File: src/rtl/double_dabble.sv
// 16-bit unsigned binary to 5-digit BCD, shift-and-add-3, one bit per clock.
// Digits and done update 16 cycles after start is accepted; start is ignored while busy.
module double_dabble (
  input  logic        clk,
  input  logic        reset,
  input  logic        start,
  input  logic [15:0] binary_in,
  output logic [3:0]  bcd0,
  output logic [3:0]  bcd1,
  output logic [3:0]  bcd2,
  output logic [3:0]  bcd3,
  output logic [3:0]  bcd4,
  output logic        busy,
  output logic        done
);

  typedef enum logic {IDLE, SHIFT} state_t;

  state_t      state_q, state_d;
  logic [15:0] shift_q, shift_d;
  logic [19:0] scratch_q, scratch_d;
  logic [3:0]  cnt_q, cnt_d;
  logic [19:0] bcd_q, bcd_d;
  logic        busy_q, busy_d;
  logic        done_q, done_d;

  logic [19:0] adj;
  logic [35:0] shifted;

  always_comb begin
    adj = scratch_q;
    for (int i = 0; i < 5; i++) begin
      if (scratch_q[i*4 +: 4] >= 4'd5) begin
        adj[i*4 +: 4] = scratch_q[i*4 +: 4] + 4'd3;
      end
    end
    // The MSB of the adjusted scratch is dropped by the shift; it is always 0.
    shifted = {adj, shift_q} << 1;
  end

  always_comb begin
    state_d   = state_q;
    shift_d   = shift_q;
    scratch_d = scratch_q;
    cnt_d     = cnt_q;
    bcd_d     = bcd_q;
    busy_d    = busy_q;
    done_d    = 1'b0;
    case (state_q)
      IDLE: begin
        if (start) begin
          shift_d   = binary_in;
          scratch_d = '0;
          cnt_d     = '0;
          busy_d    = 1'b1;
          state_d   = SHIFT;
        end
      end
      SHIFT: begin
        scratch_d = shifted[35:16];
        shift_d   = shifted[15:0];
        cnt_d     = cnt_q + 4'd1;
        if (cnt_q == 4'd15) begin
          bcd_d   = shifted[35:16];
          done_d  = 1'b1;
          busy_d  = 1'b0;
          state_d = IDLE;
        end
      end
      default: state_d = IDLE;
    endcase
  end

  always_ff @(posedge clk) begin
    if (reset) begin
      state_q   <= IDLE;
      shift_q   <= '0;
      scratch_q <= '0;
      cnt_q     <= '0;
      bcd_q     <= '0;
      busy_q    <= 1'b0;
      done_q    <= 1'b0;
    end else begin
      state_q   <= state_d;
      shift_q   <= shift_d;
      scratch_q <= scratch_d;
      cnt_q     <= cnt_d;
      bcd_q     <= bcd_d;
      busy_q    <= busy_d;
      done_q    <= done_d;
    end
  end

  assign bcd0 = bcd_q[3:0];
  assign bcd1 = bcd_q[7:4];
  assign bcd2 = bcd_q[11:8];
  assign bcd3 = bcd_q[15:12];
  assign bcd4 = bcd_q[19:16];
  assign busy = busy_q;
  assign done = done_q;

endmodule

File: config.mk
export PLATFORM = asap7
export DESIGN_NAME = double_dabble
export DESIGN_NICKNAME = d
export VERILOG_FILES = /design/src/rtl/double_dabble.sv
export SDC_FILE = /design/constraint.sdc
export NUM_CORES = 1
export LEC_CHECK = 0
export ABC_AREA = 1
export CORE_ASPECT_RATIO = 1.5
export CORE_MARGIN = 1
export CORE_UTILIZATION = 40
export CORNER = TC
export DETAILED_ROUTE_END_ITERATION = 10
export DONT_BUFFER_PORTS = 1
export GPL_TIMING_DRIVEN = 0
export PLACE_DENSITY_LB_ADDON = 0.25
export SYNTH_ARGS = -nofsm -noshare
export SYNTH_HDL_FRONTEND = slang
export SYNTH_SLANG_ARGS = --single-unit
File: constraint.sdc
# times in ps, capacitances in fF
create_clock -name clk -period 520 [get_ports clk]
set_clock_uncertainty 15 [all_clocks]
set_input_delay 52 -clock clk [delete_from_list [all_inputs] [get_ports clk]]
set_output_delay 52 -clock clk [all_outputs]
set_load 2 [all_outputs]
=== Word-level counts from Yosys, hierarchy flattened ===
Index checks and enable logic that the tools add are counted.

* Logic and storage cells: 43
* Register bits: 63
* Output and inout bits: 22
* Input port bits: 19

* Equality and inequality tests: 3
* Muxes and demuxes: 18
* $lt $le $gt $ge: 5
* Reduce and logical (&&, ||, !) cells: 3
* $add $sub $neg: 6
* Bitwise logic cells: 1

{| class="wikitable"
|+ Operators with widths
! kind !! count
|-
| one-hot mux 20 bit (2 select lines) || 1
|-
| one-hot mux 16 bit (2 select lines) || 1
|-
| >= comparator 4 x 3 -> 1 bit (second input constant) || 5
|-
| 2-to-1 mux 20 bit || 1
|-
| 2-to-1 mux 4 bit || 5
|-
| adder 4 x 2 -> 4 bit (second input constant) || 4
|-
| 2-to-1 mux 16 bit || 1
|-
| one-hot mux 4 bit (2 select lines) || 1
|-
| 2-to-1 mux 1 bit || 5
|-
| adder 4 x 1 -> 4 bit (second input constant) || 1
|-
| == test 4 bit (second input constant) || 1
|-
| one-hot mux 1 bit (2 select lines) || 2
|-
| AND reduction 2 bit || 2
|-
| adder 3 x 2 -> 3 bit (second input constant) || 1
|-
| 2-to-1 mux 3 bit || 1
|-
| != test 2 x 1 -> 1 bit (second input constant) || 1
|-
| != test 2 bit (second input constant) || 1
|-
| OR reduction 2 bit || 1
|-
| NOT 1 bit || 1
|}

=== Logic depth before layout (Yosys ltp) ===
Gate-level depths: netlist of run 1.

* Word-level depth: 3
* Depth in mapped cells: 6
* Mapped depth without buffers: 5

=== Worst setup path after synthesis of run 1 ===
OpenSTA, ideal clock, no wires.

* Kind: reg2reg
* Start point: register cnt_q[0]
* End point: register bcd_q[18]
* Arrival: 187.6 ps
* Setup slack: 297.0 ps
* Stages on the path, launching flop included: 7
* Library setup time: 20.4 ps
* Path buffers: 1
* Cell sequence: DFFHQNx1 > NOR3x2 > NAND2x2 > NOR2x2 > BUFx12f > OAI21x1 > NAND2x2

* Longest elaborated chain between the ends: 2

{| class="wikitable"
|+ RTL lines
! item !! RTL line !! text
|-
| start, declared || 22 || <nowiki>logic [3:0] cnt_q, cnt_d;</nowiki>
|-
| start signal, assigned || 87 || <nowiki>cnt_q <= cnt_d;</nowiki>
|-
| == test 4 bit || 63 || <nowiki>if (cnt_q == 4'd15) begin</nowiki>
|-
| AND reduction 2 bit (no source line) || -- ||
|-
| end signal, assigned || 80 || <nowiki>bcd_q <= '0;</nowiki>
|-
| end signal, assigned || 88 || <nowiki>bcd_q <= bcd_d;</nowiki>
|-
| end, declared || 23 || <nowiki>logic [19:0] bcd_q, bcd_d;</nowiki>
|}

Every way passes these cells.
A chain may end at the register's enable or synchronous reset.

=== Worst setup path in the final report of run 1 ===
* Start point: register cnt_q[0]
* End point: register bcd_q[13]

Same word-level chain as after synthesis.

==> results.py, run 1 <==
metrics = {
    "finish": {
        "diodes": 0,
        "fillers": 608,
        "utilization_pct": 45.83,
        "nets": 423,
        "layout-drive-gt1-share_pct": 33.42,
        "area_growth_syn_to_layout_pct": 11.77,
    },
    "setup_path": {
        "cpMaxStageDelayCell": "DFFHQNx1",
        "path_cells": "NOR3x2, NAND3x2, BUFx4f, NAND3x1, NAND2x2",
        "end_kind": "flip-flop",
        "cp_top_family": "simple AND/OR/NAND/NOR gates",
        "critical_path_class": "reg2reg",
        "crit_buf_inv": 1,
        "max_stage_delay_ps": 80,
        "cp.arrival_ps": 269,
        "worstPathRequired_ps": 554,
        "startpoint_type": "flip-flop",
        "crit_fanout": 10,
        "r2r_slack_ps": 285,
    },
    "timing": {
        "maxSlewViolCount": 0,
        "tightest_slew_ps": 67.72,
        "maxSlewHeadroom_pct": 78.84,
        "hold_violations": 0,
        "finalCritPeriodShare_pct": 45.26,
        "fmax_mhz": 4249,
        "rsz0062_at_grt": "false",
        "period_minus_slack_ps": 235.3,
        "final.setup.tns_ps": 0,
        "finalSetupViolations": 0,
    },
    "clocking": {
        "cts_root_buf": "BUFx4",
        "numCtsBuffers": 9,
        "clk_latency_ps": 61,
        "cts.sinks": 63,
        "path_clk_slew_ps": 20,
        "cts_resized": 0,
        "clk_path_buf_depth": 2,
        "htreeDepth": 3,
        "cts_tree": "built",
    },
    "synth": {
        "postSynthAreaPerCell_um2": 0.1358,
        "yosysWarnings": 1,
        "syn_nets": 391,
        "synth_cell_types": 28,
        "ys_seq_elements": 63,
        "synthCells": 372,
        "ys_seq_area_share_pct": 36.36,
        "syn_area_um2": 50.52,
    },
    "route": {
        "num_vias": 3023,
        "vias_per_cell": 5.963,
        "drtIter0Drc": 21,
        "detail-route-antenna-nets": 0,
        "drc": 0,
        "dr.pass1.iters": 3,
        "wl_um": 865,
        "wl_per_cell_um": 1.706,
    },
    "power_and_ir_drop": {
        "p_leak_nw": 51.55,
        "p_total_mw": 0.2711,
        "power_density_nw_per_um2": 4800,
        "peakVddDrop_v": 0.001348,
    },
    "grt": {
        "grt_max_degree": 11,
        "grt_pass1_vias": 3033,
        "overflow": 0,
        "track_usage_pct": 6.584,
        "grt_pass1_wl_mm": 1.458,
    },
    "die": {
        "core_um2": 123.2,
        "initial_utilization_pct": 41.01,
        "die_w_um": 11.18,
        "die_h_um": 15.76,
        "rows": 50,
        "top_level_ports": 41,
        "dieArea_um2": 176.2,
    },
    "placed_design": {
        "port_buffers": 0,
        "place_congestion": 0.5532,
        "dpl.hpwl_um": 645.2,
    },
    "run": {
        "drv_cap": 0,
    },
    "min_path": {
        "hold_class": "in2reg",
    },
    "run_status": {
        "status": "completed",
    },
}
metal layers:
metal  up-vias  global-route usage (%)  wire [um]
M7           -                       0          0
M6           0                       0          0
M5           0                   1.823         21
M4          24                   2.978         65
M3          96                   13.56        435
M2        1643                   13.67        343
M1        1260                       -          -
logic make-up (layout without fill, tap and decap cells):
kind of cell           Yosys count  in the layout  share of synthesized area [%]
AO/OA/AOI/OAI                  111            111                          25.48
AND/OR/NAND/NOR                102            102                          24.27
buffers and inverters           87            122                          11.02
flip-flops                      63             63                          36.36
XOR/XNOR                         9              9                          2.857
cell type report:
type / instances / area (um^2) / share of cell area (%)
buffer: 24 / 2.654 / 4.699
clock buffer: 14 / 1.502 / 2.659
inverter: 63 / 2.916 / 5.164
multi-input combinational: 222 / 26.58 / 47.07
sequential: 63 / 18.37 / 32.53
tap: 100 / 2.916 / 5.164
timing repair buffer: 21 / 1.531 / 2.711
flip-flops by register name (all words and copies together) (netlist names):
signal and flops:
busy 1, state_q 1, scratch_q 20, shift_q 16, cnt_q 4, done 1
bcd_q 20
stage by stage:
step / instances / cell area (um^2) / worst slack, ps / hold slack, ps
6_report: 507 / 56.47 / 284.7 / 5.571
5_1_grt: 507 / 56.47 / 273.5 / 1.863
4_1_cts: 507 / 56.47 / 283.5 / 4.099
3_5_place_dp: 472 / 53.44 / 282.2 / 36.58
3_3_place_gp: 472 / 53.44 / 284.5 / 36.29
2_1_floorplan: 372 / 50.52 / 297.0 / 35.07
layout by cell type, fill, tap and decap left out:
master,n
AO22x1,17
NAND2x1,25
AND2x2,10
BUFx2,32
BUFx4,10
OR3x1,6
NAND2x2,22
BUFx12f,2
INVx2,6
NOR2x2,2
NAND3x2,1
NOR3x1,10
NAND3x1,11
OAI21x1,30
BUFx10,1
BUFx3,6
BUFx6f,5
NOR2x1,5
INVx1,55
OA211x2,2
INVx3,1
INVx4,1
AOI21x1,40
NOR3x2,1
XOR2x2,9
OA21x2,22
AND3x1,9
DFFHQNx1,63
BUFx4f,3
cell usage after synthesis:
library cell | instances | share of area (%)
OA21x2 | 22 | 4.4
AND3x1 | 9 | 1.6
AND2x2 | 10 | 1.7
NAND3x2 | 1 | 0.58
NOR3x1 | 10 | 3.2
OA211x2 | 2 | 0.46
NOR3x2 | 1 | 0.58
DFFHQNx1 | 63 | 36
NOR2x2 | 2 | 0.58
OR3x1 | 6 | 1.0
OAI21x1 | 30 | 6.9
XOR2x2 | 9 | 2.9
NAND2x2 | 22 | 6.3
INVx3 | 1 | 0.14
NOR2x1 | 5 | 0.87
INVx2 | 6 | 0.69
BUFx2 | 9 | 1.3
AO22x1 | 17 | 4.4
INVx4 | 1 | 0.17
BUFx12f | 2 | 1.0
BUFx6f | 5 | 1.4
AOI21x1 | 40 | 9.2
NAND3x1 | 11 | 3.5
NAND2x1 | 25 | 4.3
BUFx4 | 1 | 0.20
BUFx3 | 6 | 1.0
BUFx4f | 1 | 0.23
INVx1 | 55 | 4.8
worst register-to-register path, stage by stage (launching register included):
cell	delay [ps]
DFFHQNx1	80
NOR3x2	32
NAND3x2	24
BUFx4f	36
NAND3x1	23
NAND2x2	13
what timing repair did:
item,CTS,global route
hold buffers,21,0
setup buffers,0,0
endpoints found under the hold margin,29,0
where the power goes:
part / switching, mW / leakage [nW] / internal, mW / total [mW]
registers: 0.00167 / 13.9 / 0.146 / 0.148
clock network: 0.0479 / 1.79 / 0.0498 / 0.0977
logic: 0.0148 / 35.9 / 0.0105 / 0.0253
path summary, 6_finish.rpt:
path                          startpoint                endpoint  depth (start not counted)
setup / recovery   cnt_q[0]$_SDFFE_PP0P_  bcd_q[13]$_SDFFE_PP0P_                          5
hold / removal                     reset   cnt_q[1]$_SDFFE_PP0P_                          3
setup reg to reg   cnt_q[0]$_SDFFE_PP0P_  bcd_q[13]$_SDFFE_PP0P_                          5
hold reg to reg   bcd_q[16]$_SDFFE_PP0P_  bcd_q[16]$_SDFFE_PP0P_                          1
Power figures use the tool's default switching activity.
==> run 2: changes to the inputs <==
--- a/config.mk
+++ b/config.mk
@@ -5,7 +5,7 @@
 export SDC_FILE = /design/constraint.sdc
 export NUM_CORES = 1
 export LEC_CHECK = 0
-export ABC_AREA = 1
+export ABC_AREA = 0
 export CORE_ASPECT_RATIO = 1.5
 export CORE_MARGIN = 1
 export CORE_UTILIZATION = 40
==> constraint.sdc (replaced) <==
# times in ps, capacitances in fF
create_clock -name clk -period 226 [get_ports clk]
set_clock_uncertainty 15 [all_clocks]
set_input_delay 22.6 -clock clk [delete_from_list [all_inputs] [get_ports clk]]
set_output_delay 22.6 -clock clk [all_outputs]
set_load 2 [all_outputs]
==> run 2 against run 1 <==
  * The flow now finishes with violations (setup timing)
  * Cell count decreased by 4.3%
  * Highest routed layer unchanged
  * Largest power group unchanged
  * Critical endpoint is now bcd_q[1]$_SDFFE_PP0P_
  * Register-to-register slack got worse by 290 ps
  * Combinational power increased to 3.4 times the previous value
  * Clock power increased to 2.7 times the previous value
  * Power increased to 2.6 times the previous value
==> results.py, run 2 <==
metrics = {
    "run_status": {
        "status": "finished with violations",
        "violations": "setup timing",
    },
    "route": {
        "vias_per_cell": 6.268,
        "dr.pass1.iters": 3,
        "drc": 0,
        "drtIter0Drc": 41,
        "num_vias": 3040,
        "wl_um": 865,
        "detail-route-antenna-nets": 0,
        "wl_per_cell_um": 1.784,
    },
    "finish": {
        "layout_common_cells": "BUFx2 (68), DFFHQNx1 (63), INVx1 (34), NAND2x1 (31), AO21x1 (26)",
        "final_common_cell": "BUFx2",
        "utilization_pct": 50.75,
        "nets": 407,
        "largest_registers": "bcd_q x20, scratch_q x20, shift_q x16",
        "layout-drive-gt1-share_pct": 39.69,
        "diodes": 0,
        "fillers": 554,
        "area_growth_syn_to_layout_pct": 22.71,
    },
    "power_and_ir_drop": {
        "swShare_pct": 23.80,
        "p_leak_nw": 47.03,
        "pwr-share-clk_pct": 38.0,
        "p_switching_mw": 0.1648,
        "p_seq_share_pct": 49.7,
        "internal_power_mw": 0.5276,
        "power_frac_comb_pct": 12.3,
        "peakVddDrop_v": 0.003043,
        "power_density_nw_per_um2": 13040,
    },
    "run": {
        "drv_cap": 0,
    },
    "die": {
        "die_w_um": 10.49,
        "initial_utilization_pct": 41.36,
        "dieArea_um2": 154.6,
        "rows": 46,
        "core_um2": 104.6,
        "top_level_ports": 41,
        "die_h_um": 14.74,
    },
    "timing": {
        "finalCritPeriodShare_pct": 101.5,
        "fmax_mhz": 4361,
        "hold_violations": 0,
        "finalSetupViolations": 9,
        "period_minus_slack_ps": 229.3,
        "fin_ws_ps": -3.283,
        "tightest_slew_ps": 67.80,
        "maxSlewHeadroom_pct": 78.81,
        "maxSlewViolCount": 0,
        "rsz0062_at_grt": "true",
    },
    "synth": {
        "syn_area_um2": 43.27,
        "postSynthAreaPerCell_um2": 0.1378,
        "synth_cell_types": 25,
        "synth-main-ff-cell": "DFFHQNx1",
        "ys_seq_area_share_pct": 42.45,
        "synth_top_area_share_pct": 42.45,
        "synthCells": 314,
        "ys_seq_elements": 63,
        "synthTopCellsByArea": "DFFHQNx1 (42%), AOI211x1 (6.5%), NAND2x1 (6.3%), OAI22x1 (5.7%), AO21x1 (5.3%)",
        "async_flop_share_pct": 0,
        "syn_nets": 333,
        "yosysWarnings": 1,
        "synth_top_cells_by_count": "DFFHQNx1 (63), INVx1 (35), NAND2x1 (31)",
        "yosysTopAreaCell": "DFFHQNx1",
        "yosysMostFrequentCell": "DFFHQNx1",
    },
    "min_path": {
        "hold_path_depth": 5,
        "min_from": "binary_in[9]",
        "whs_endpoint": "shift_q[9]$_SDFFE_PP0P_",
        "hold_class": "in2reg",
    },
    "clocking": {
        "cts_root_buf": "BUFx4",
        "htreeDepth": 3,
        "clk_path_buf_depth": 2,
        "path_clk_slew_ps": 22,
        "numCtsBuffers": 9,
        "cts_tree": "built",
        "clk_latency_ps": 62,
        "cts.sinks": 63,
    },
    "setup_path": {
        "r2r_slack_ps": -3,
        "critical_path_class": "reg2reg",
        "rr_startpoint": "cnt_q[1]$_SDFFE_PP0P_",
        "worstPathRequired_ps": 266,
        "crit_fanout": 5,
        "startpoint_type": "flip-flop",
        "end_kind": "flip-flop",
        "cp.arrival_ps": 269,
        "r2r.worst_path.cells": 6,
        "r2r-end": "bcd_q[1]$_SDFFE_PP0P_",
    },
    "placed_design": {
        "dp_slack_ps": -22.48,
        "dpl.hpwl_um": 584,
        "port_buffers": 0,
        "place_congestion": 0.5262,
    },
    "grt": {
        "grt_max_degree": 11,
        "grt_pass1_vias": 3035,
        "track_usage_pct": 7.235,
        "overflow": 0,
        "grt_pass1_wl_mm": 1.413,
    },
}
## run 2: worst max-delay path by stage
stage | from | endpoint | slack [ps]
detailed placement | state_q$_SDFF_PP0_ | state_q$_SDFF_PP0_ | -22
finish | cnt_q[1]$_SDFFE_PP0P_ | bcd_q[1]$_SDFFE_PP0P_ | -3
floorplan | cnt_q[0]$_SDFFE_PP0P_ | bcd_q[5]$_SDFFE_PP0P_ | -2
global placement | state_q$_SDFF_PP0_ | state_q$_SDFF_PP0_ | -22
global route | cnt_q[1]$_SDFFE_PP0P_ | bcd_q[13]$_SDFFE_PP0P_ | -10
CTS | cnt_q[1]$_SDFFE_PP0P_ | bcd_q[1]$_SDFFE_PP0P_ | -8
## run 2: timing repair
action / 4_1_cts / 5_1_grt
hold buffers: 55 / 0
gates cloned: 1 / 0
pin swaps: 2 / 0
hold endpoints to repair: 43 / 0
resized for setup: 7 / 4
setup buffers: 5 / 3
setup endpoints to repair: 41 / 45
## run 2: final cells by class
| cell class | count | area, um^2 | share of cell area, % |
|---|---|---|---|
| Buffer | 21 | 2.260 | 4.256 |
| Tap cell | 92 | 2.683 | 5.052 |
| Clock buffer | 15 | 1.793 | 3.377 |
| Timing Repair Buffer | 64 | 5.088 | 9.583 |
| Sequential cell | 63 | 18.37 | 34.60 |
| Multi-Input combinational cell | 193 | 21.21 | 39.95 |
| Inverter | 36 | 1.618 | 3.048 |
| Clock inverter | 1 | 0.07290 | 0.1373 |
## run 2: stage by stage
| step | setup TNS [ps] | hold slack [ps] | cell area (um^2) | power (mW) | std cells |
|---|---|---|---|---|---|
| 6_report | -18.33 | 5.397 | 53.10 | 0.6925 | 485 |
| 3_3_place_gp | -506.8 | 31.00 | 46.07 | 0.4153 | 406 |
| 5_1_grt | -121.2 | 3.096 | 53.10 | 0.7105 | 485 |
| 4_1_cts | -78.38 | 1.960 | 52.77 | 0.6936 | 482 |
| 3_5_place_dp | -513.1 | 31.67 | 46.07 | 0.4154 | 406 |
| 2_1_floorplan | -23.52 | 30.48 | 43.39 | 0.4077 | 314 |
## run 2: cells by family (layout without fill, tap and decap cells)
kind of cell / after synthesis / count (layout) / synth area share (%)
AO/OA/AOI/OAI: 113 / 113 / 31.77
XOR/XNOR: 5 / 5 / 1.853
buffers and inverters: 58 / 137 / 8.726
flip-flops: 63 / 63 / 42.45
AND/OR/NAND/NOR: 75 / 75 / 15.20
## run 2: critical path, cell delays in order, from the launching register on
cell and delay [ps]:
DFFHQNx1 64, OR4x1 48, NOR2x1 16, OR2x2 22, BUFx6f 21, BUFx6f 22, OAI22x1 11
## run 2: metal layers
layer | vias up | global-route usage [%] | wire [um]
M1 | 1236 | - | -
M5 | 0 | 2.170 | 26
M4 | 33 | 2.565 | 49
M3 | 121 | 16.10 | 474
M7 | - | 0 | 0
M2 | 1650 | 14.09 | 314
M6 | 0 | 0 | 0
## run 2: power groups by stage
stage / sequential (mW) / combinational, mW / clock (mW)
after floorplan: 0.357 / 0.0507 / 0
after global placement: 0.358 / 0.0573 / 0
after detailed placement: 0.358 / 0.0574 / 0
after CTS: 0.344 / 0.0837 / 0.266
after global routing: 0.344 / 0.0892 / 0.277
final: 0.344 / 0.0851 / 0.263
==> run 3: changes to the inputs <==
--- a/config.mk
+++ b/config.mk
@@ -6,6 +6,8 @@
 export NUM_CORES = 1
 export LEC_CHECK = 0
 export ABC_AREA = 0
+export CELL_PAD_IN_SITES_DETAIL_PLACEMENT = 1
+export CELL_PAD_IN_SITES_GLOBAL_PLACEMENT = 2
 export CORE_ASPECT_RATIO = 1.5
 export CORE_MARGIN = 1
 export CORE_UTILIZATION = 40
==> run 3 against run 2 <==
  * The flow still finishes with violations (setup timing)
  * Register-to-register slack barely moved
  * Via count did not move
  * Sequential power barely moved
  * Global-route usage rose by 0.75 points
  * Power fell by 3.1%
  * Fmax rose by 0.32%
  * Die area did not move
  * Critical path type unchanged
  * Largest cell class unchanged
==> results.py, run 3 (synthesis gave the netlist of run 2 again) <==
metrics = {
    "run_status": {
        "status": "finished with violations",
        "violations": "setup timing",
    },
    "clocking": {
        "clk_latency_ps": 62,
        "path_clk_slew_ps": 21,
        "numCtsBuffers": 9,
        "cts_tree": "built",
        "htreeDepth": 3,
        "cts_root_buf": "BUFx4",
        "cts.sinks": 63,
        "clk_path_buf_depth": 2,
    },
    "timing": {
        "maxSlewHeadroom_pct": 77.98,
        "fmax_mhz": 4375,
        "hold_ws_ps": 3.298,
        "hold_violations": 0,
        "final.setup.tns_ps": -10.73,
        "fin_ws_ps": -2.548,
        "rsz0062_at_grt": "true",
        "period_minus_slack_ps": 228.5,
        "finalCritPeriodShare_pct": 101.1,
        "maxSlewViolCount": 0,
        "tightest_slew_ps": 70.47,
        "finalSetupViolations": 13,
    },
    "route": {
        "dr.pass1.iters": 2,
        "vias_per_cell": 6.281,
        "dr_wl_m4_um": 50,
        "wl_um": 966,
        "m3_length_um": 528,
        "wl_per_cell_um": 1.996,
        "highest_layer": "M5",
        "detail-route-antenna-nets": 0,
        "drc": 0,
        "drtIter0Drc": 25,
        "m2Wirelength_um": 350,
        "num_vias": 3040,
    },
    "die": {
        "dieArea_um2": 154.6,
        "die_w_um": 10.49,
        "top_level_ports": 41,
        "die_h_um": 14.74,
        "rows": 46,
        "initial_utilization_pct": 41.36,
        "core_um2": 104.6,
    },
    "power_and_ir_drop": {
        "peakVddDrop_v": 0.002937,
        "power_density_nw_per_um2": 12660,
        "p_leak_nw": 47.88,
    },
    "grt": {
        "grt_max_degree": 11,
        "overflow": 0,
        "grt_pass1_wl_mm": 1.512,
        "track_usage_pct": 7.981,
        "grt_pass1_vias": 3037,
    },
    "finish": {
        "nets": 407,
        "largest_registers": "bcd_q x20, scratch_q x20, shift_q x16",
        "diodes": 0,
        "finalNonFillerCells": 484,
        "layout_common_cells": "DFFHQNx1 (63), BUFx2 (61), INVx1 (34), NAND2x1 (31), AO21x1 (26)",
        "multi_input_area_um2": 21.13,
        "area_growth_syn_to_layout_pct": 22.51,
        "final-seq-area_um2": 18.37,
        "final_common_cell": "DFFHQNx1",
        "fillers": 698,
        "layout-drive-gt1-share_pct": 39.54,
    },
    "placed_design": {
        "place_congestion": 0.5298,
        "port_buffers": 0,
        "dp_slack_ps": -23.50,
        "dp.cells": 406,
        "dpl.hpwl_um": 627,
    },
    "setup_path": {
        "critical_path_class": "reg2reg",
        "startpoint_type": "flip-flop",
        "r2r.worst_path.cells": 5,
        "cpMaxStageDelayCell": "DFFHQNx1",
        "end_kind": "flip-flop",
        "cp.arrival_ps": 262,
        "max_stage_delay_ps": 59,
        "crit_fanout": 4,
        "path_cells": "OR4x1, OR2x2, BUFx3, AO21x1, OAI21x1",
        "worstPathRequired_ps": 259,
    },
    "min_path": {
        "hold_path_depth": 4,
        "hold_class": "in2reg",
    },
    "run": {
        "drv_cap": 0,
    },
}
[run 3: critical path, delay by kind of cell, from the launching register on]
family | cells | cell delay (ps)
AOI/OAI and AO/OA | 2 | 35
buffers and inverters | 1 | 25
DFF | 1 | 59
and+or+nand+nor | 2 | 81
[run 3: layout make-up]
type                            instances  area share [%]
Timing Repair Buffer                   63           9.708
Clock inverter                          2          0.2750
Multi-Input combinational cell        193           39.85
Tap cell                               92           5.061
Clock buffer                           13           2.860
Inverter                               36           3.053
Sequential cell                        63           34.65
Buffer                                 22           4.538
[run 3: path summary, 6_finish.rpt]
check | to | slack [ps] | startpoint
hold / removal | scratch_q[5]$_SDFFE_PP0P_ | 3 | start
setup reg to reg | bcd_q[3]$_SDFFE_PP0P_ | -3 | cnt_q[2]$_SDFFE_PP0P_
setup / recovery | bcd_q[3]$_SDFFE_PP0P_ | -3 | cnt_q[2]$_SDFFE_PP0P_
hold reg to reg | bcd_q[15]$_SDFFE_PP0P_ | 36 | bcd_q[15]$_SDFFE_PP0P_
[run 3: what timing repair did]
item,CTS,global route
cloned,2,1
resized for setup,10,3
hold buffers,48,1
hold endpoints to repair,43,1
setup buffers,6,5
pin swaps,2,0
setup endpoints to repair,44,32
[run 3: routing by layer]
| layer | global-route usage [%] | vias up |
|---|---|---|
| M1 | - | 1235 |
| M2 | 14.98 | 1658 |
| M3 | 18.11 | 114 |
| M4 | 2.277 | 33 |
| M5 | 3.147 | 0 |
| M6 | 0 | 0 |
| M7 | 0 | - |
[run 3: power breakdown]
group / switching, mW / total (mW) / internal (mW)
Clock: 0.121 / 0.245 / 0.124
Combinational: 0.0407 / 0.0815 / 0.0408
Sequential: 0.00593 / 0.344 / 0.338
[run 3: metrics by stage]
step / util [%] / instance area, um^2 / total power, mW
2_1_floorplan: - / 43.39 / 0.4077
3_3_place_gp: 44.04 / 46.07 / 0.4159
3_5_place_dp: 44.04 / 46.07 / 0.4163
4_1_cts: 50.07 / 52.39 / 0.6710
5_1_grt: 50.67 / 53.01 / 0.6884
6_report: 50.67 / 53.01 / 0.6713
